The PDK used here is ASAP7 with modified .lib files: the timing, capacitance and power values were changed, while the .lef, .gds and wire RC files are unchanged. All results below are for the modified .lib, and differ from what the original PDK gives.

[src/rtl/fpu_req_arb.sv]
`default_nettype none
// +----------------------------------------------------------------------------+
// | Module   : fpu_req_arb                                                     |
// | Purpose  : Round-robin arbiter sharing one FPU between NREQ requesters.    |
// |            One operation in flight at a time; the granted payload is held  |
// |            on the FPU inputs until the FPU result handshake completes,     |
// |            and the result/fflags are routed back to the owner.            |
// | Ports    : i_clk/i_rst         clock, synchronous active-high reset       |
// |            i_req_* / o_req_*   per-requester request channel (packed)     |
// |            o_rsp_* / i_rsp_*   per-requester response channel             |
// |            o_fpu_* / i_fpu_*   FPU input/output handshakes and payload    |
// |            o_busy, o_owner     status: not idle, current grant index      |
// | Revision : 1.0  initial release                                           |
// +----------------------------------------------------------------------------+
module fpu_req_arb #(
  parameter int NREQ = 2,
  parameter int FLEN = 32,
  parameter int OPW  = 20,
  parameter int IDW  = (NREQ > 2) ? $clog2(NREQ) : 1
) (
  input  logic                   i_clk,
  input  logic                   i_rst,
  input  logic [NREQ-1:0]        i_req_valid,
  output logic [NREQ-1:0]        o_req_ready,
  input  logic [NREQ*3*FLEN-1:0] i_req_rs,
  input  logic [NREQ*OPW-1:0]    i_req_op,
  input  logic [NREQ*3-1:0]      i_req_rm_inst,
  input  logic [NREQ*3-1:0]      i_req_rm_fcsr,
  output logic [NREQ-1:0]        o_rsp_valid,
  input  logic [NREQ-1:0]        i_rsp_ready,
  output logic [FLEN-1:0]        o_rsp_result,
  output logic [4:0]             o_rsp_fflags,
  output logic [3*FLEN-1:0]      o_fpu_rs,
  output logic [OPW-1:0]         o_fpu_op,
  output logic [2:0]             o_fpu_rm_inst,
  output logic [2:0]             o_fpu_rm_fcsr,
  output logic                   o_fpu_in_valid,
  input  logic                   i_fpu_in_ready,
  input  logic                   i_fpu_out_valid,
  output logic                   o_fpu_out_ready,
  input  logic [FLEN-1:0]        i_fpu_result,
  input  logic [4:0]             i_fpu_fflags,
  output logic                   o_busy,
  output logic [IDW-1:0]         o_owner
);

  localparam logic [1:0] c_IDLE  = 2'd0;
  localparam logic [1:0] c_ISSUE = 2'd1;
  localparam logic [1:0] c_WAIT  = 2'd2;
  localparam logic [1:0] c_RESP  = 2'd3;

  // One extra bit so prio + offset never overflows before the wrap.
  localparam logic [IDW:0]    c_NREQ = NREQ[IDW:0];
  localparam logic [NREQ-1:0] c_ONE  = {{(NREQ-1){1'b0}}, 1'b1};

  logic [1:0]        state_q,  state_d;
  logic [IDW-1:0]    owner_q,  owner_d;
  logic [IDW-1:0]    prio_q,   prio_d;
  logic [3*FLEN-1:0] rs_q,     rs_d;
  logic [OPW-1:0]    op_q,     op_d;
  logic [2:0]        rmi_q,    rmi_d;
  logic [2:0]        rmf_q,    rmf_d;
  logic [FLEN-1:0]   result_q, result_d;
  logic [4:0]        fflags_q, fflags_d;

  logic [3*FLEN-1:0] w_req_rs  [NREQ];
  logic [OPW-1:0]    w_req_op  [NREQ];
  logic [2:0]        w_req_rmi [NREQ];
  logic [2:0]        w_req_rmf [NREQ];

  logic              w_grant_found;
  logic [IDW-1:0]    w_grant_idx;
  logic [IDW:0]      w_scan;
  logic [IDW:0]      w_next;
  logic              w_accept;

  for (genvar r = 0; r < NREQ; r++) begin : g_unpack
    assign w_req_rs[r]  = i_req_rs[r*3*FLEN +: 3*FLEN];
    assign w_req_op[r]  = i_req_op[r*OPW +: OPW];
    assign w_req_rmi[r] = i_req_rm_inst[r*3 +: 3];
    assign w_req_rmf[r] = i_req_rm_fcsr[r*3 +: 3];
  end

  // Scan offsets from the far end down to 0 so that the last hit written,
  // which wins, is the one closest to prio in wraparound order.
  always_comb begin
    w_grant_found = 1'b0;
    w_grant_idx   = '0;
    w_scan        = '0;
    for (int i = NREQ - 1; i >= 0; i--) begin
      w_scan = {1'b0, prio_q} + i[IDW:0];
      if (w_scan >= c_NREQ) begin
        w_scan = w_scan - c_NREQ;
      end
      if (i_req_valid[w_scan[IDW-1:0]]) begin
        w_grant_found = 1'b1;
        w_grant_idx   = w_scan[IDW-1:0];
      end
    end
  end

  // Reset gates the accept so nothing is taken while the block is clearing.
  assign w_accept = (state_q == c_IDLE) && w_grant_found && !i_rst;
  assign w_next   = {1'b0, w_grant_idx} + {{IDW{1'b0}}, 1'b1};

  always_comb begin
    state_d  = state_q;
    owner_d  = owner_q;
    prio_d   = prio_q;
    rs_d     = rs_q;
    op_d     = op_q;
    rmi_d    = rmi_q;
    rmf_d    = rmf_q;
    result_d = result_q;
    fflags_d = fflags_q;
    case (state_q)
      c_IDLE: begin
        if (w_accept) begin
          owner_d = w_grant_idx;
          prio_d  = (w_next == c_NREQ) ? '0 : w_next[IDW-1:0];
          rs_d    = w_req_rs[w_grant_idx];
          op_d    = w_req_op[w_grant_idx];
          rmi_d   = w_req_rmi[w_grant_idx];
          rmf_d   = w_req_rmf[w_grant_idx];
          state_d = c_ISSUE;
        end
      end
      c_ISSUE: begin
        if (i_fpu_in_ready) begin
          // A combinational FPU can answer in the issue cycle itself.
          if (i_fpu_out_valid) begin
            result_d = i_fpu_result;
            fflags_d = i_fpu_fflags;
            state_d  = c_RESP;
          end else begin
            state_d  = c_WAIT;
          end
        end
      end
      c_WAIT: begin
        if (i_fpu_out_valid) begin
          result_d = i_fpu_result;
          fflags_d = i_fpu_fflags;
          state_d  = c_RESP;
        end
      end
      c_RESP: begin
        if (i_rsp_ready[owner_q]) begin
          state_d = c_IDLE;
        end
      end
      default: state_d = c_IDLE;
    endcase
  end

  always_ff @(posedge i_clk) begin
    if (i_rst) begin
      state_q  <= c_IDLE;
      owner_q  <= '0;
      prio_q   <= '0;
      rs_q     <= '0;
      op_q     <= '0;
      rmi_q    <= '0;
      rmf_q    <= '0;
      result_q <= '0;
      fflags_q <= '0;
    end else begin
      state_q  <= state_d;
      owner_q  <= owner_d;
      prio_q   <= prio_d;
      rs_q     <= rs_d;
      op_q     <= op_d;
      rmi_q    <= rmi_d;
      rmf_q    <= rmf_d;
      result_q <= result_d;
      fflags_q <= fflags_d;
    end
  end

  assign o_req_ready     = w_accept ? (c_ONE << w_grant_idx) : '0;
  assign o_rsp_valid     = (state_q == c_RESP) ? (c_ONE << owner_q) : '0;
  assign o_rsp_result    = result_q;
  assign o_rsp_fflags    = fflags_q;
  // The FPU steers its output by the op, so the payload stays registered.
  assign o_fpu_rs        = rs_q;
  assign o_fpu_op        = op_q;
  assign o_fpu_rm_inst   = rmi_q;
  assign o_fpu_rm_fcsr   = rmf_q;
  assign o_fpu_in_valid  = (state_q == c_ISSUE);
  assign o_fpu_out_ready = (state_q == c_ISSUE) || (state_q == c_WAIT);
  assign o_busy          = (state_q != c_IDLE);
  assign o_owner         = owner_q;

endmodule
`default_nettype wire
[config.mk]
export PLATFORM = asap7
export DESIGN_NAME = fpu_req_arb
export DESIGN_NICKNAME = d
export VERILOG_FILES = /design/src/rtl/fpu_req_arb.sv
export SDC_FILE = /design/constraint.sdc
export NUM_CORES = 1
export LEC_CHECK = 0
export ABC_CLOCK_PERIOD_IN_PS = 520
export BC_NLDM_LIB_FILES = /design/modified/asap7sc7p5t_AO_RVT_FF_nldm_211120.lib /design/modified/asap7sc7p5t_INVBUF_RVT_FF_nldm_220122.lib /design/modified/asap7sc7p5t_OA_RVT_FF_nldm_211120.lib /design/modified/asap7sc7p5t_SIMPLE_RVT_FF_nldm_211120.lib /design/modified/asap7sc7p5t_SEQ_RVT_FF_nldm_220123.lib
export CAP_MARGIN = 40
export CORE_UTILIZATION = 50
export CORNER = BC
export DETAILED_ROUTE_END_ITERATION = 8
export DONT_BUFFER_PORTS = 1
export HOLD_SLACK_MARGIN = 6.0
export PLACE_DENSITY = 0.73
export SYNTH_ARGS = -nofsm -noshare
export SYNTH_HDL_FRONTEND = slang
export SYNTH_SLANG_ARGS = --single-unit
[constraint.sdc]
# times in ps, capacitances in fF
create_clock -name i_clk -period 520 [get_ports i_clk]
set_input_delay 156 -clock i_clk [delete_from_list [all_inputs] [get_ports i_clk]]
set_output_delay 156 -clock i_clk [all_outputs]
set_load 10 [all_outputs]
[asap7_excerpts/config.mk]
# From asap7/config.mk (excerpt)
# A value set with ?= is a default, which the design's own settings replace.
export DONT_USE_CELLS          = *x1p*_ASAP7* *xp*_ASAP7*
export DONT_USE_CELLS          += SDF* ICG*
export IO_PLACER_H             ?= M4
export IO_PLACER_V             ?= M5
export MIN_ROUTING_LAYER       ?= M2
export MIN_CLK_ROUTING_LAYER   ?= M4
export MAX_ROUTING_LAYER       ?= M7
[asap7_excerpts/tech.lef]
# From asap7/lef/asap7_tech_1x_201209.lef (excerpt)
LAYER M1
  TYPE ROUTING ;
  DIRECTION VERTICAL ;
  PITCH 0.036 ;
  WIDTH 0.018 ;
END M1
LAYER M2
  TYPE ROUTING ;
  DIRECTION HORIZONTAL ;
  WIDTH 0.018 ;
  PITCH 0.045 0.036 ;
END M2
LAYER M3
  TYPE ROUTING ;
  DIRECTION VERTICAL ;
  PITCH 0.036 ;
  WIDTH 0.018 ;
END M3
LAYER M4
  TYPE ROUTING ;
  DIRECTION HORIZONTAL ;
  PITCH 0.048 ;
  WIDTH 0.024 ;
END M4
LAYER M5
  TYPE ROUTING ;
  DIRECTION VERTICAL ;
  PITCH 0.048 ;
  WIDTH 0.024 ;
END M5
LAYER M6
  TYPE ROUTING ;
  DIRECTION HORIZONTAL ;
  PITCH 0.064 ;
  WIDTH 0.032 ;
END M6
LAYER M7
  TYPE ROUTING ;
  DIRECTION VERTICAL ;
  PITCH 0.064 ;
  WIDTH 0.032 ;
  TYPE ROUTING ;
  DIRECTION VERTICAL ;
END M7
# From asap7/lef/asap7sc7p5t_28_R_1x_220121a.lef (excerpt)
SITE asap7sc7p5t
  CLASS CORE ;
  SIZE 0.054 BY 0.270 ;
END asap7sc7p5t
[asap7_excerpts/setRC.tcl]
# From asap7/setRC.tcl (excerpt)
# Resistance in kohm and capacitance in fF, per um of wire. Final timing uses extracted values instead.
set_layer_rc -layer M2 -resistance 4.62311E-02 -capacitance 1.84542E-01
set_layer_rc -layer M3 -resistance 3.63251E-02 -capacitance 1.53955E-01
set_layer_rc -layer M4 -resistance 2.03083E-02 -capacitance 1.89434E-01
set_layer_rc -layer M5 -resistance 1.93005E-02 -capacitance 1.71593E-01
set_layer_rc -layer M6 -resistance 1.18619E-02 -capacitance 1.76146E-01
set_layer_rc -layer M7 -resistance 1.25311E-02 -capacitance 1.47030E-01
set_wire_rc -signal -resistance 3.23151E-02 -capacitance 1.73323E-01
set_wire_rc -clock -resistance 5.13971E-02 -capacitance 1.44549E-01
[asap7_excerpts/modified/cells.lib]
/* modified .lib (not the original values) */
/* An excerpt, not the whole library; the values are the modified ones that the flow read. It holds,
   for a selection of cell families, the type with the most instances after synthesis of run 1. It
   also covers part of the worst setup path after layout of run 1. Some of that path's arcs have
   their delay table, with only the index points near the path's slews and loads. Of an arc's
   conditions, only those that set its delay on the path are kept. The other tables are samples, cut
   to their first index points. Units and nominal conditions, the same in each file, are given once.
   Other cells, attributes and tables are omitted. */
/* /design/modified/asap7sc7p5t_AO_RVT_FF_nldm_211120.lib (modified) */
library (asap7sc7p5t_AO_RVT_FF_nldm_211120) {
  delay_model : table_lookup;
  capacitive_load_unit (1,ff);
  leakage_power_unit : "1pW";
  time_unit : "1ps";
  voltage_unit : "1V";
  nom_voltage : 0.77;
  lu_table_template (delay_template_7x7_x1) {
    variable_1 : input_net_transition;
    variable_2 : total_output_net_capacitance;
  }
  cell (AO21x1_ASAP7_75t_R) {
    area : 0.08748;
    leakage_power () {
      value : 52.4897;
    }
    pin (Y) {
      direction : output;
      function : "(A1 * A2) + (B)";
      timing () {
        related_pin : "A1";
        timing_sense : positive_unate;
        timing_type : combinational;
        cell_rise (delay_template_7x7_x1) {
          index_1 ("5, 10, 20");
          index_2 ("0.72, 1.44, 2.88");
          values ( \
            "11.8133, 13.9926, 17.896", \
            "12.6544, 14.8373, 18.7356", \
            "14.0471, 16.2699, 20.2096" \
          );
        }
      }
    }
    pin (A1) {
      direction : input;
      capacitance : 0.657208;
    }
    pin (A2) {
      direction : input;
      capacitance : 0.672223;
    }
    pin (B) {
      direction : input;
      capacitance : 0.672531;
    }
  }
}
/* /design/modified/asap7sc7p5t_INVBUF_RVT_FF_nldm_220122.lib (modified) */
library (asap7sc7p5t_INVBUF_RVT_FF_nldm_211120) {
  lu_table_template (delay_template_7x7_x1) {
    variable_1 : input_net_transition;
    variable_2 : total_output_net_capacitance;
  }
  cell (BUFx2_ASAP7_75t_R) {
    area : 0.0729;
    leakage_power () {
      value : 61.7548;
    }
    pin (Y) {
      direction : output;
      function : "A";
    }
    pin (A) {
      direction : input;
      capacitance : 0.82517;
    }
  }
  cell (BUFx3_ASAP7_75t_R) {
    area : 0.08748;
    pin (Y) {
      direction : output;
      function : "A";
      timing () {
        related_pin : "A";
        timing_sense : positive_unate;
        timing_type : combinational;
        cell_fall (delay_template_7x7_x1) {
          index_1 ("10, 20, 40");
          index_2 ("5.76, 11.52");
          values ( \
            "18.1104, 22.91", \
            "21.196, 26.0084", \
            "26.0286, 30.9357" \
          );
        }
      }
    }
    pin (A) {
      direction : input;
      capacitance : 0.991724;
    }
  }
  cell (INVx1_ASAP7_75t_R) {
    area : 0.04374;
    leakage_power () {
      value : 15.0035;
    }
    pin (Y) {
      direction : output;
      function : "!A";
    }
    pin (A) {
      direction : input;
      capacitance : 0.991388;
    }
  }
  cell (INVx3_ASAP7_75t_R) {
    area : 0.0729;
    pin (Y) {
      direction : output;
      function : "!A";
      timing () {
        related_pin : "A";
        timing_sense : negative_unate;
        timing_type : combinational;
        cell_fall (delay_template_7x7_x1) {
          index_1 ("5, 10");
          index_2 ("1.44, 2.88, 5.76");
          values ( \
            "3.59081, 4.69322, 6.74577", \
            "4.4437, 5.89093, 8.18904" \
          );
        }
      }
    }
    pin (A) {
      direction : input;
      capacitance : 2.8412;
    }
  }
}
/* /design/modified/asap7sc7p5t_OA_RVT_FF_nldm_211120.lib (modified) */
library (asap7sc7p5t_OA_RVT_FF_nldm_211120) {
  lu_table_template (delay_template_7x7_x1) {
    variable_1 : input_net_transition;
    variable_2 : total_output_net_capacitance;
  }
  power_lut_template (power_template_7x7_x1) {
    variable_1 : input_transition_time;
    variable_2 : total_output_net_capacitance;
  }
  cell (OA211x2_ASAP7_75t_R) {
    area : 0.11664;
    leakage_power () {
      value : 53.8363;
    }
    pin (Y) {
      direction : output;
      function : "(A1 * B * C) + (A2 * B * C)";
      internal_power () {
        related_pin : "C";
        when : "(!A1 * A2 * B)";
        rise_power (power_template_7x7_x1) {
          index_1 ("5, 10");
          index_2 ("1.44, 2.88, 5.76");
          values ( \
            "0.232196, 0.238266, 0.247609", \
            "0.230043, 0.235908, 0.245331" \
          );
        }
      }
    }
    pin (A1) {
      direction : input;
      capacitance : 0.551989;
    }
    pin (A2) {
      direction : input;
      capacitance : 0.581827;
    }
    pin (B) {
      direction : input;
      capacitance : 0.445757;
    }
    pin (C) {
      direction : input;
      capacitance : 0.456206;
    }
  }
  cell (OA21x2_ASAP7_75t_R) {
    area : 0.10206;
    pin (Y) {
      direction : output;
      function : "(A1 * B) + (A2 * B)";
      timing () {
        related_pin : "B";
        timing_sense : positive_unate;
        timing_type : combinational;
        when : "(A1 * !A2)";
        cell_fall (delay_template_7x7_x1) {
          index_1 ("5, 10");
          index_2 ("2.88, 5.76");
          values ( \
            "13.7529, 17.2533", \
            "15.3083, 18.816" \
          );
        }
      }
    }
    pin (A1) {
      direction : input;
      capacitance : 0.630724;
    }
    pin (A2) {
      direction : input;
      capacitance : 0.66146;
    }
    pin (B) {
      direction : input;
      capacitance : 0.649047;
    }
  }
}
/* /design/modified/asap7sc7p5t_SIMPLE_RVT_FF_nldm_211120.lib (modified) */
library (asap7sc7p5t_SIMPLE_RVT_FF_nldm_250407) {
  lu_table_template (delay_template_7x7) {
    variable_1 : input_net_transition;
    variable_2 : total_output_net_capacitance;
  }
  power_lut_template (power_template_7x7) {
    variable_1 : input_transition_time;
    variable_2 : total_output_net_capacitance;
  }
  cell (AND2x2_ASAP7_75t_R) {
    area : 0.08748;
    cell_leakage_power : 36.5558;
    leakage_power () {
      value : 36.5558;
    }
    pin (Y) {
      direction : output;
      function : "(A * B)";
      timing () {
        related_pin : "A";
        timing_sense : positive_unate;
        timing_type : combinational;
        cell_rise (delay_template_7x7) {
          index_1 ("5, 10");
          index_2 ("1.44, 2.88");
          values ( \
            "17.152, 20.0889", \
            "18.2968, 21.2309" \
          );
        }
      }
    }
    pin (A) {
      direction : input;
      capacitance : 0.644701;
    }
    pin (B) {
      direction : input;
      capacitance : 0.657793;
    }
  }
  cell (NAND2x1_ASAP7_75t_R) {
    area : 0.08748;
    cell_leakage_power : 59.8787;
    leakage_power () {
      value : 59.8787;
    }
    pin (Y) {
      direction : output;
      function : "(!A) + (!B)";
      internal_power () {
        related_pin : "B";
        rise_power (power_template_7x7) {
          index_1 ("5, 10");
          index_2 ("0.72, 1.44");
          values ( \
            "0.3082, 0.336963", \
            "0.281097, 0.306051" \
          );
        }
      }
    }
    pin (A) {
      direction : input;
      capacitance : 1.18688;
    }
    pin (B) {
      direction : input;
      capacitance : 1.1886;
    }
  }
  cell (NAND3x2_ASAP7_75t_R) {
    area : 0.2916;
    pin (Y) {
      direction : output;
      function : "(!A) + (!B) + (!C)";
      timing () {
        related_pin : "C";
        timing_sense : negative_unate;
        timing_type : combinational;
        cell_rise (delay_template_7x7) {
          index_1 ("10, 20, 40");
          index_2 ("23.04, 46.08");
          values ( \
            "31.7241, 54.8897", \
            "34.3298, 57.503", \
            "39.6106, 62.7992" \
          );
        }
      }
    }
    pin (A) {
      direction : input;
      capacitance : 3.18021;
    }
    pin (B) {
      direction : input;
      capacitance : 3.10303;
    }
    pin (C) {
      direction : input;
      capacitance : 2.87903;
    }
  }
  cell (NOR2x1_ASAP7_75t_R) {
    area : 0.08748;
    cell_leakage_power : 37.157;
    leakage_power () {
      value : 37.157;
    }
    pin (Y) {
      direction : output;
      function : "(!A * !B)";
      timing () {
        related_pin : "B";
        timing_sense : negative_unate;
        timing_type : combinational;
        cell_fall (delay_template_7x7) {
          index_1 ("20, 40, 80");
          index_2 ("1.44, 2.88, 5.76");
          values ( \
            "11.4265, 15.6103, 22.5113", \
            "14.5169, 20.0074, 28.5541", \
            "18.6409, 25.8586, 37.1815" \
          );
        }
      }
    }
    pin (A) {
      direction : input;
      capacitance : 1.44896;
    }
    pin (B) {
      direction : input;
      capacitance : 1.46857;
    }
  }
  cell (OR2x2_ASAP7_75t_R) {
    area : 0.08748;
    cell_leakage_power : 82.2352;
    leakage_power () {
      value : 82.2352;
    }
    pin (Y) {
      direction : output;
      function : "(A) + (B)";
      timing () {
        related_pin : "A";
        timing_sense : positive_unate;
        timing_type : combinational;
        cell_rise (delay_template_7x7) {
          index_1 ("5, 10, 20");
          index_2 ("1.44, 2.88");
          values ( \
            "13.998, 16.3062", \
            "15.5275, 17.8297", \
            "18.4102, 20.7123" \
          );
        }
      }
    }
    pin (A) {
      direction : input;
      capacitance : 0.597084;
    }
    pin (B) {
      direction : input;
      capacitance : 0.594924;
    }
  }
}
/* /design/modified/asap7sc7p5t_SEQ_RVT_FF_nldm_220123.lib (modified) */
library (asap7sc7p5t_SEQ_RVT_FF_nldm_220123) {
  lu_table_template (delay_template_7x7) {
    variable_1 : input_net_transition;
    variable_2 : total_output_net_capacitance;
  }
  power_lut_template (passive_power_template_7x1) {
    variable_1 : input_transition_time;
  }
  cell (DFFHQNx1_ASAP7_75t_R) {
    area : 0.2916;
    leakage_power () {
      value : 61.7862;
    }
    pin (QN) {
      direction : output;
      function : "IQN";
      timing () {
        related_pin : "CLK";
        timing_sense : non_unate;
        timing_type : rising_edge;
        cell_rise (delay_template_7x7) {
          index_1 ("5, 10, 20");
          index_2 ("0.72, 1.44, 2.88");
          values ( \
            "22.6158, 24.8478, 28.497", \
            "23.6696, 25.8749, 29.5284", \
            "25.3874, 27.6208, 31.2694" \
          );
        }
      }
    }
    pin (CLK) {
      direction : input;
      capacitance : 0.626412;
      internal_power () {
        when : "(!D * !QN)";
        fall_power (passive_power_template_7x1) {
          index_1 ("5, 10, 20");
          values ( \
            "1.1533, 1.14399, 1.13571" \
          );
        }
      }
    }
    pin (D) {
      direction : input;
      capacitance : 0.74562;
    }
    ff (IQN,IQNN) {
      clocked_on : "CLK";
      next_state : "!D";
    }
  }
}
Results with the modified .lib:
; ---- Yosys cells after proc, flatten, opt, wreduce, memory -nomap -nowiden
; Cells that the tools add are included.
[word_totals]
memories = 0
ff_bits = 163
ram_bits = 0
latch_bits = 0
mem_bits_ro = 0
output_inout_bits = 167
[op_classes]
n_lt_le_gt_ge = 6
mul = 0
add_sub_neg = 4
n_bitwise = 1
eq_ne = 8
muxes = 39
div = 0
shifts = 2
n_reduce_logical = 10
[op_table]
columns = cell, count
row1 = 96-bit two-way mux, 3
row2 = 32-bit two-way mux, 2
row3 = 32-bit one-hot mux with 2 select lines, 1
row4 = 20-bit two-way mux, 3
row5 = 3-bit two-way mux, 6
row6 = 1-bit two-way mux, 14
row7 = 2-bit two-way mux, 6
row8 = 5-bit two-way mux, 2
row9 = 5-bit one-hot mux with 2 select lines, 1
row10 = 2-bit one-hot mux with 4 select lines, 1
row11 = "2-bit == test, second input constant", 3
row12 = "1-bit by 2-bit < comparator with 1-bit output, second input constant", 3
row13 = "2-bit inequality test, second input constant", 3
row14 = "1-bit by 1-bit adder with 2-bit output, second input constant", 2
row15 = "2-bit >= comparator, second input constant", 2
row16 = 2-bit AND reduction, 2
row17 = 4-bit AND reduction, 1
row18 = 2-bit nonzero test, 2
row19 = "1-bit by 1-bit << shifter with 2-bit output, first input constant", 2
row20 = "2-bit by 1-bit == test with 1-bit output, second input constant", 1
row21 = "1-bit by 2-bit >= comparator with 1-bit output, second input constant", 1
row22 = 1-bit logical AND, 2
row23 = 2-bit zero test, 1
row24 = "2-bit by 1-bit inequality test with 1-bit output, second input constant", 1
row25 = 4 further kinds, 5

; ---- Logic depth before layout (Yosys ltp)
; Gate-level depths: netlist of run 1.
[depth]
word_depth = 11
depth_mapped = 8
depth_no_buf = 5

; ---- Worst setup path before layout of run 1
; OpenSTA, ideal clock, no wires.
[synth_path]
path_type = input-to-output
startpoint = input i_rst
endpoint = output o_req_ready[0]
cell_stages = 6
path_buffers = 2
required_ps = 364.0
setup_slack_ps = 87.1
arrival_ps = 276.9
path_cell_list = INVx3 OA21x2 NAND3x2 BUFx3 BUFx2 NOR2x1
[synth_via]
elab_chain_len = 3
[synth_rtl]
columns = element, line_no
row1 = from (decl), 22  ; input logic i_rst,
row2 = 1-bit zero test, 103  ; assign w_accept = (state_q == c_IDLE) && w_grant_found && !i_rst;
row3 = 1-bit logical AND, 103
row4 = 2-bit two-way mux, 180  ; assign o_req_ready = w_accept ? (c_ONE << w_grant_idx) : '0;
row5 = to (decl), 24  ; output logic [NREQ-1:0] o_req_ready,
; No other way between the ends.

; ---- Worst setup path after layout of run 1
[layout_path]
startpoint = input i_rst
endpoint = output o_req_ready[1]
; The elaborated chain is that of the path after synthesis.

; ---- Cells and area after synthesis of run 1, for the excerpt's cell types
[synth_cells_by_type]
columns = lib_cell, count, total_area_um2
row1 = INVx1, 165, 7.217
row2 = DFFHQNx1, 163, 47.531
row3 = OA211x2, 161, 18.779
row4 = NAND2x1, 161, 14.084
row5 = AND2x2, 126, 11.022
row6 = AO21x1, 124, 10.848
row7 = BUFx2, 50, 3.645
row8 = BUFx3, 16, 1.400
row9 = OA21x2, 4, 0.408
row10 = NOR2x1, 4, 0.350
row11 = NAND3x2, 1, 0.292
row12 = OR2x2, 1, 0.087
row13 = INVx3, 1, 0.073
row14 = other types (9), 23, 2.974
row15 = total, 1000, 118.710

; ---- Worst setup path after layout of run 1, arc by arc
; Extracted parasitics: loads include the wires, and delays are computed at the effective capacitance, not at the whole load.
[layout_path_start]
path_type = input-to-output
input_arrival_ps = 156.0
[layout_arcs]
columns = lib_cell, arc, edges, input_wire_delay_ps, input_transition_ps, fanout, output_load_fF, cell_delay_ps
row1 = INVx3, A -> Y, rise -> fall, 0.7, 2.2, 2, 2.73, 3.8
row2 = OA21x2, B -> Y, fall -> fall, 0.2, 5.1, 2, 4.73, 15.5
row3 = NAND3x2, C -> Y, fall -> rise, 0.8, 16.6, 22, 23.32, 31.7
row4 = NOR2x1, B -> Y, rise -> fall, 5.5, 67.5, 3, 2.87, 23.8
row5 = BUFx3, A -> Y, fall -> fall, 0.3, 29.2, 1, 10.31, 26.4
[layout_capture]
arrival_ps = 266.3
required_ps = 364.0
setup_slack_ps = 97.7

Results with the modified .lib:
==> reports/metrics.cfg, run 1 <==
[route]
vias_per_cell = 7.622
m4_length_um = 403
first_pass_iters = 4
drtAntennaViolNets = 0
drt_iter0_markers = 238
drt_wl_total_um = 2688
route.detailed.drc = 0
via_count = 8201
wl_m2_um = 929
route.m3.wl_um = 1105
wire_per_inst_um = 2.498

[die]
die_w_um = 17.41
fp.dieArea_um2 = 303.0
io_pins = 456
start_util = 0.5119
core_um2 = 231.9
dieHeight_um = 17.41
rows = 56

[logic_synthesis]
syn_avg_cell_area_um2 = 0.1187
syn_inst = 1000
syn_area_um2 = 118.7
ys_types = 22
ys_seq_elements = 163
synth_ff_type = DFFHQNx1
async_flop_share = 0
ys_seq_area_frac = 0.4004
yosys_warnings = 1
syn_nets = 1289

[hold_path]
hp-class = reg -> reg

[worst_setup_path]
critPathCaptureType = output pin
critPathArrivalTime_ps = 266
crit_required_ps = 364
worstSetupStartpointType = primary input
crit_type = in -> out
max_stage_delay_ps = 32
critPathMaxFanout = 22
critPathSlowestCell = NAND3x2
path_cells = INVx3 > OA21x2 > NAND3x2 > NOR2x1 > BUFx3

[job]
cap_violations = 0

[timing]
hold_slack_ps = 35.13
fin_crit_ps = 422.3
fin_worst_skew_ps = 6.368
slew_viol_final = 0
max_slew_margin = 0.1998
tightest_slew_ps = 256.1
rsz0062_at_grt = no
max_freq_mhz = 2368
hold_violations = 0
setup_violations = 0
post-route-period-util = 0.8121
final.setup.tns_ps = 0

[cts]
cts_resized = 0
clk_latency_ps = 73
cts_tree = done
clock_path_buffers = 2
cts_max_level = 4
clockRootBuffer = BUFx4
post_cts.repair.setup_buffers = 0
holdBufCountCts = 0
clock_sinks = 163
numCtsBuffers = 17
clkSlewWorstSetupHoldPaths_ps = 18

[final_layout]
drive_gt1_frac = 0.3537
antenna_cells = 0
layout.cells.most_common = INVx1
final_cell_mix = INVx1, DFFHQNx1, NAND2x1, OA211x2, AND2x2
stdcell_count = 1076
finalNetCount = 1240
area.growth.synth_to_final_pct = 3.218

[placed_design]
gp_congestion = 0.5826
port_buffers = 0
dp_cells = 1044
post-dp-hpwl_um = 2030

[outcome]
outcome = completed

[power_and_ir_drop]
max-vdd-ir-drop_uv = 4677
power_density_mw_per_mm2 = 16350
p_leak_nw = 40.23

[grt]
grt_max_degree = 163
track_usage = 0.1024
overflow = 0
grt_pass1_vias = 7963
grt_pass1_wl_um = 3995

[logic make-up (layout without fill, tap and decap cells)]
family,count (synthesis),after routing,share of synthesized area
buffers and inverters,248,212,0.1218
AND/OR/NAND/NOR,295,295,0.2191
AO/OA/AOI/OAI,294,294,0.2587
flip-flops,163,163,0.4004
[flip-flops by register name (all words and copies together) (netlist names)]
| signal | count |
|---|---|
| o_fpu_rs | 96 |
| o_rsp_result | 32 |
| o_fpu_op | 20 |
| o_rsp_fflags | 5 |
| o_fpu_rm_fcsr | 3 |
| o_fpu_rm_inst | 3 |
| state_q | 2 |
| o_owner | 1 |
| prio_q | 1 |
[worst max-delay path, delay by kind of cell]
family / cells / cell delay (ps)
simple gates: 2 / 56
buf+inv: 2 / 30
compound gates: 1 / 16
[final timing paths]
check / depth (start not counted) / from / slack (ps) / to
setup reg to reg: 4 / state_q[0] / 243 / o_fpu_rm_fcsr[0]
hold reg to reg: 1 / prio_q / 35 / prio_q
setup / recovery: 5 / i_rst / 98 / o_req_ready[1]
hold / removal: 1 / prio_q / 35 / prio_q
[layer usage]
metal	GRT usage	up-vias	part of all wire
M4	0.05700	271	0.15
M5	0.05255	2	0.093
M1	-	3125	-
M2	0.2200	4085	0.35
M6	0	0	0
M3	0.1794	718	0.41
M7	0	-	0
[report_power, final]
| part | internal [W] | total (W) | switching (W) |
|---|---|---|---|
| logic | 0.000197 | 0.000570 | 0.000373 |
| clock network | 0.000213 | 0.000475 | 0.000261 |
| registers | 0.000902 | 0.000959 | 0.0000569 |
[synth_stat cells, types with 2 or more instances]
library cell | count | area share
AO21x1 | 124 | 0.091
OA21x2 | 4 | 0.0034
BUFx3 | 16 | 0.012
AND2x2 | 126 | 0.093
DFFHQNx1 | 163 | 0.40
BUFx2 | 50 | 0.031
BUFx6f | 13 | 0.016
OA211x2 | 161 | 0.16
INVx1 | 165 | 0.061
OAI21x1 | 2 | 0.0020
NOR2x1 | 4 | 0.0029
INVx2 | 2 | 0.00098
NAND2x1 | 161 | 0.12
[per-stage QoR]
stage | instance area (um^2) | worst slack (ps) | utilization | power (W)
global route | 122.5 | 96.98 | 0.5284 | 0.002037
finish | 122.5 | 97.71 | 0.5284 | 0.002004
CTS | 122.5 | 101.8 | 0.5284 | 0.002002
global placement | 116.1 | 103.8 | 0.5006 | 0.001549
detailed placement | 117.2 | 101.7 | 0.5052 | 0.001547
floorplan | 118.7 | 87.12 | - | 0.001524
[layout make-up]
type | count | area [um^2]
timing repair buffer | 12 | 2.216
clock inverter | 14 | 1.837
tap | 112 | 3.266
multi-input combinational | 589 | 56.73
sequential | 163 | 47.53
fill | 1206 | 109.4
inverter | 168 | 7.407
clock buffer | 18 | 3.543
No activity file was read; power rests on OpenSTA's default activity.
==> inputs of run 2 (changes only) <==
--- a/config.mk
+++ b/config.mk
@@ -5,7 +5,7 @@
 export SDC_FILE = /design/constraint.sdc
 export NUM_CORES = 1
 export LEC_CHECK = 0
-export ABC_CLOCK_PERIOD_IN_PS = 520
+export ABC_CLOCK_PERIOD_IN_PS = 350
 export BC_NLDM_LIB_FILES = /design/modified/asap7sc7p5t_AO_RVT_FF_nldm_211120.lib /design/modified/asap7sc7p5t_INVBUF_RVT_FF_nldm_220122.lib /design/modified/asap7sc7p5t_OA_RVT_FF_nldm_211120.lib /design/modified/asap7sc7p5t_SIMPLE_RVT_FF_nldm_211120.lib /design/modified/asap7sc7p5t_SEQ_RVT_FF_nldm_220123.lib
 export CAP_MARGIN = 40
 export CORE_UTILIZATION = 50
@@ -13,7 +13,7 @@
 export DETAILED_ROUTE_END_ITERATION = 8
 export DONT_BUFFER_PORTS = 1
 export HOLD_SLACK_MARGIN = 6.0
-export PLACE_DENSITY = 0.73
+export PLACE_DENSITY = 0.75
 export SYNTH_ARGS = -nofsm -noshare
 export SYNTH_HDL_FRONTEND = slang
 export SYNTH_SLANG_ARGS = --single-unit
==> constraint.sdc (replaced) <==
# times in ps, capacitances in fF
create_clock -name i_clk -period 350 [get_ports i_clk]
set_input_delay 105 -clock i_clk [delete_from_list [all_inputs] [get_ports i_clk]]
set_output_delay 105 -clock i_clk [all_outputs]
set_load 10 [all_outputs]
Results with the modified .lib:
==> run 2 against run 1 <==
Flip-flop and latch count unchanged. Non-clock buffer count decreased by 2. Combinational power up 50%. Wire length is 2.5% lower. Worst hold slack got worse by 6.1 ps. Utilization up 0.12 points.
==> reports/metrics.cfg, run 2 (synthesized netlist as in run 1, its figures left out) <==
[worst_setup_path]
critPathMaxFanout = 9  ; -59%
path_cells = INVx2 > AND2x2 > OR2x2
critPathSlowestCell = DFFHQNx1
crit_type = reg -> out
critPathCaptureType = output pin
max_stage_delay_ps = 47  ; +15 ps
critPathArrivalTime_ps = 204  ; -63 ps
critical_path_buf_inv_count = 1  ; -1
crit_required_ps = 245  ; -119 ps
r2r_slack_ps = 51  ; -191 ps
worstSetupStartpointType = flip-flop
critPathTopFamily = simple AND/OR/NAND/NOR gates

[power_and_ir_drop]
power.internal_w = 0.001962  ; +50%
seqPwrFrac = 0.477  ; -0.002
power.share.clock = 0.237  ; about the same
combPwrFrac = 0.287  ; +0.003
p_sw_w = 0.001026  ; +49%
power_density_mw_per_mm2 = 24340  ; +49%
p_leak_nw = 40.12  ; -0.27%
max-vdd-ir-drop_uv = 6594  ; +41%
p_sw_frac = 0.3434  ; -0.001507

[cts]
clk_latency_ps = 72  ; about the same
clkSlewWorstSetupHoldPaths_ps = 15  ; -3 ps
cts_resized = 0  ; unchanged
clock_path_buffers = 2  ; unchanged
numCtsBuffers = 17  ; unchanged
clock_sinks = 163  ; unchanged
cts_max_level = 4  ; unchanged
post_cts.repair.setup_buffers = 0  ; unchanged
clockRootBuffer = BUFx4
holdBufCountCts = 0  ; unchanged
cts_tree = done

[final_layout]
final_cell_mix = INVx1, DFFHQNx1, NAND2x1, OA211x2, AND2x2
final_area_um2 = 122.8  ; +0.23%
drive_gt1_frac = 0.3524  ; -0.001344
area.growth.synth_to_final_pct = 3.451
largest_register_ffs = 96  ; unchanged
antenna_cells = 0  ; unchanged
layout.cells.most_common = INVx1
finalNetCount = 1238  ; -0.16%

[die]
rows = 56  ; unchanged
start_util = 0.5119  ; unchanged
io_pins = 456  ; unchanged
fp.dieArea_um2 = 303.0  ; unchanged
core_um2 = 231.9  ; unchanged
die_w_um = 17.41  ; unchanged
dieHeight_um = 17.41  ; unchanged

[placed_design]
gp_congestion = 0.5888  ; +1.1%
post-dp-hpwl_um = 1964  ; -3.3%
port_buffers = 0  ; unchanged
dpl_cell_area_um2 = 116.3  ; -0.70%

[timing]
hold_slack_ps = 29.01  ; -6.118 ps
setup_violations = 0  ; unchanged
final.setup.tns_ps = 0  ; unchanged
post-route-period-util = 0.8820
max_freq_mhz = 3240
fin_worst_skew_ps = 4.946  ; -1.422 ps
fin_crit_ps = 308.7
tightest_slew_ps = 292.6  ; +36.49 ps
hold_violations = 0  ; unchanged
max_slew_margin = 0.08576  ; -0.1140
rsz0062_at_grt = no
slew_viol_final = 0  ; unchanged

[grt]
overflow = 0  ; unchanged
grt_pass1_wl_um = 3866  ; -3.2%
track_usage = 0.09950  ; -0.002873
grt_max_degree = 176  ; +8.0%
grt_pass1_vias = 7736  ; -2.9%

[route]
drt_wl_total_um = 2621  ; -2.5%
via_count = 8016  ; -2.3%
route.detailed.drc = 0  ; unchanged
drt_iter0_markers = 219  ; -8.0%
drtAntennaViolNets = 0  ; unchanged
wire_per_inst_um = 2.440  ; -2.3%
first_pass_iters = 4  ; unchanged
vias_per_cell = 7.464  ; -2.1%

[hold_path]
hp-class = in -> reg

[outcome]
outcome = completed

[job]
cap_violations = 0  ; unchanged

-- run 2: cell types whose count changed in the layout (fill, tap and decap cells not counted) --
cell / delta
INVx3: -2
BUFx2: +1
BUFx3: -2
BUFx8: -1
BUFx6f: +1
CKINVDCx5p33: +1
BUFx24: +1
BUFx10: -1
-- run 2: final cells by class --
class	count	area, um^2
Inverter	168	7.407
Timing Repair Buffer	10	2.274
Sequential cell	163	47.53
Clock inverter	13	2.012
Tap cell	112	3.266
Multi-Input combinational cell	589	56.73
Fill cell	1182	109.1
Clock buffer	19	3.587
-- run 2: power groups by stage --
stage | Clock [W] | Combinational [W] | Sequential [W]
floorplan | 0 | 0.000812 | 0.00145
global placement | 0 | 0.000831 | 0.00146
detailed placement | 0 | 0.000836 | 0.00146
CTS | 0.000716 | 0.000836 | 0.00143
global route | 0.000737 | 0.000871 | 0.00143
finish | 0.000708 | 0.000857 | 0.00142
-- run 2: worst paths after layout --
| path | from | end | cells past startpoint |
|---|---|---|---|
| max reg2reg | state_q[0] | o_fpu_op[0] | 4 |
| min reg2reg | prio_q | prio_q | 1 |
| min | i_rst | prio_q | 1 |
| max | state_q[0] | o_fpu_out_ready | 3 |
-- run 2: layer usage --
metal | global-route usage | vias to the layer above | routed length, um
M4 | 0.05842 | 271 | 396
M1 | - | 3121 | -
M3 | 0.1666 | 657 | 1040
M7 | 0 | - | 0
M2 | 0.2153 | 3967 | 919
M5 | 0.05696 | 0 | 264
M6 | 0 | 0 | 0
-- run 2: stage by stage --
step,util,instances,worst slack (ps),power (W)
floorplan,-,1000,19.12,0.002264
global placement,0.5017,1040,59.88,0.002294
detailed placement,0.5017,1040,58.72,0.002299
CTS,0.5258,1072,38.01,0.002978
global route,0.5296,1074,33.04,0.003037
finish,0.5296,1074,41.31,0.002989
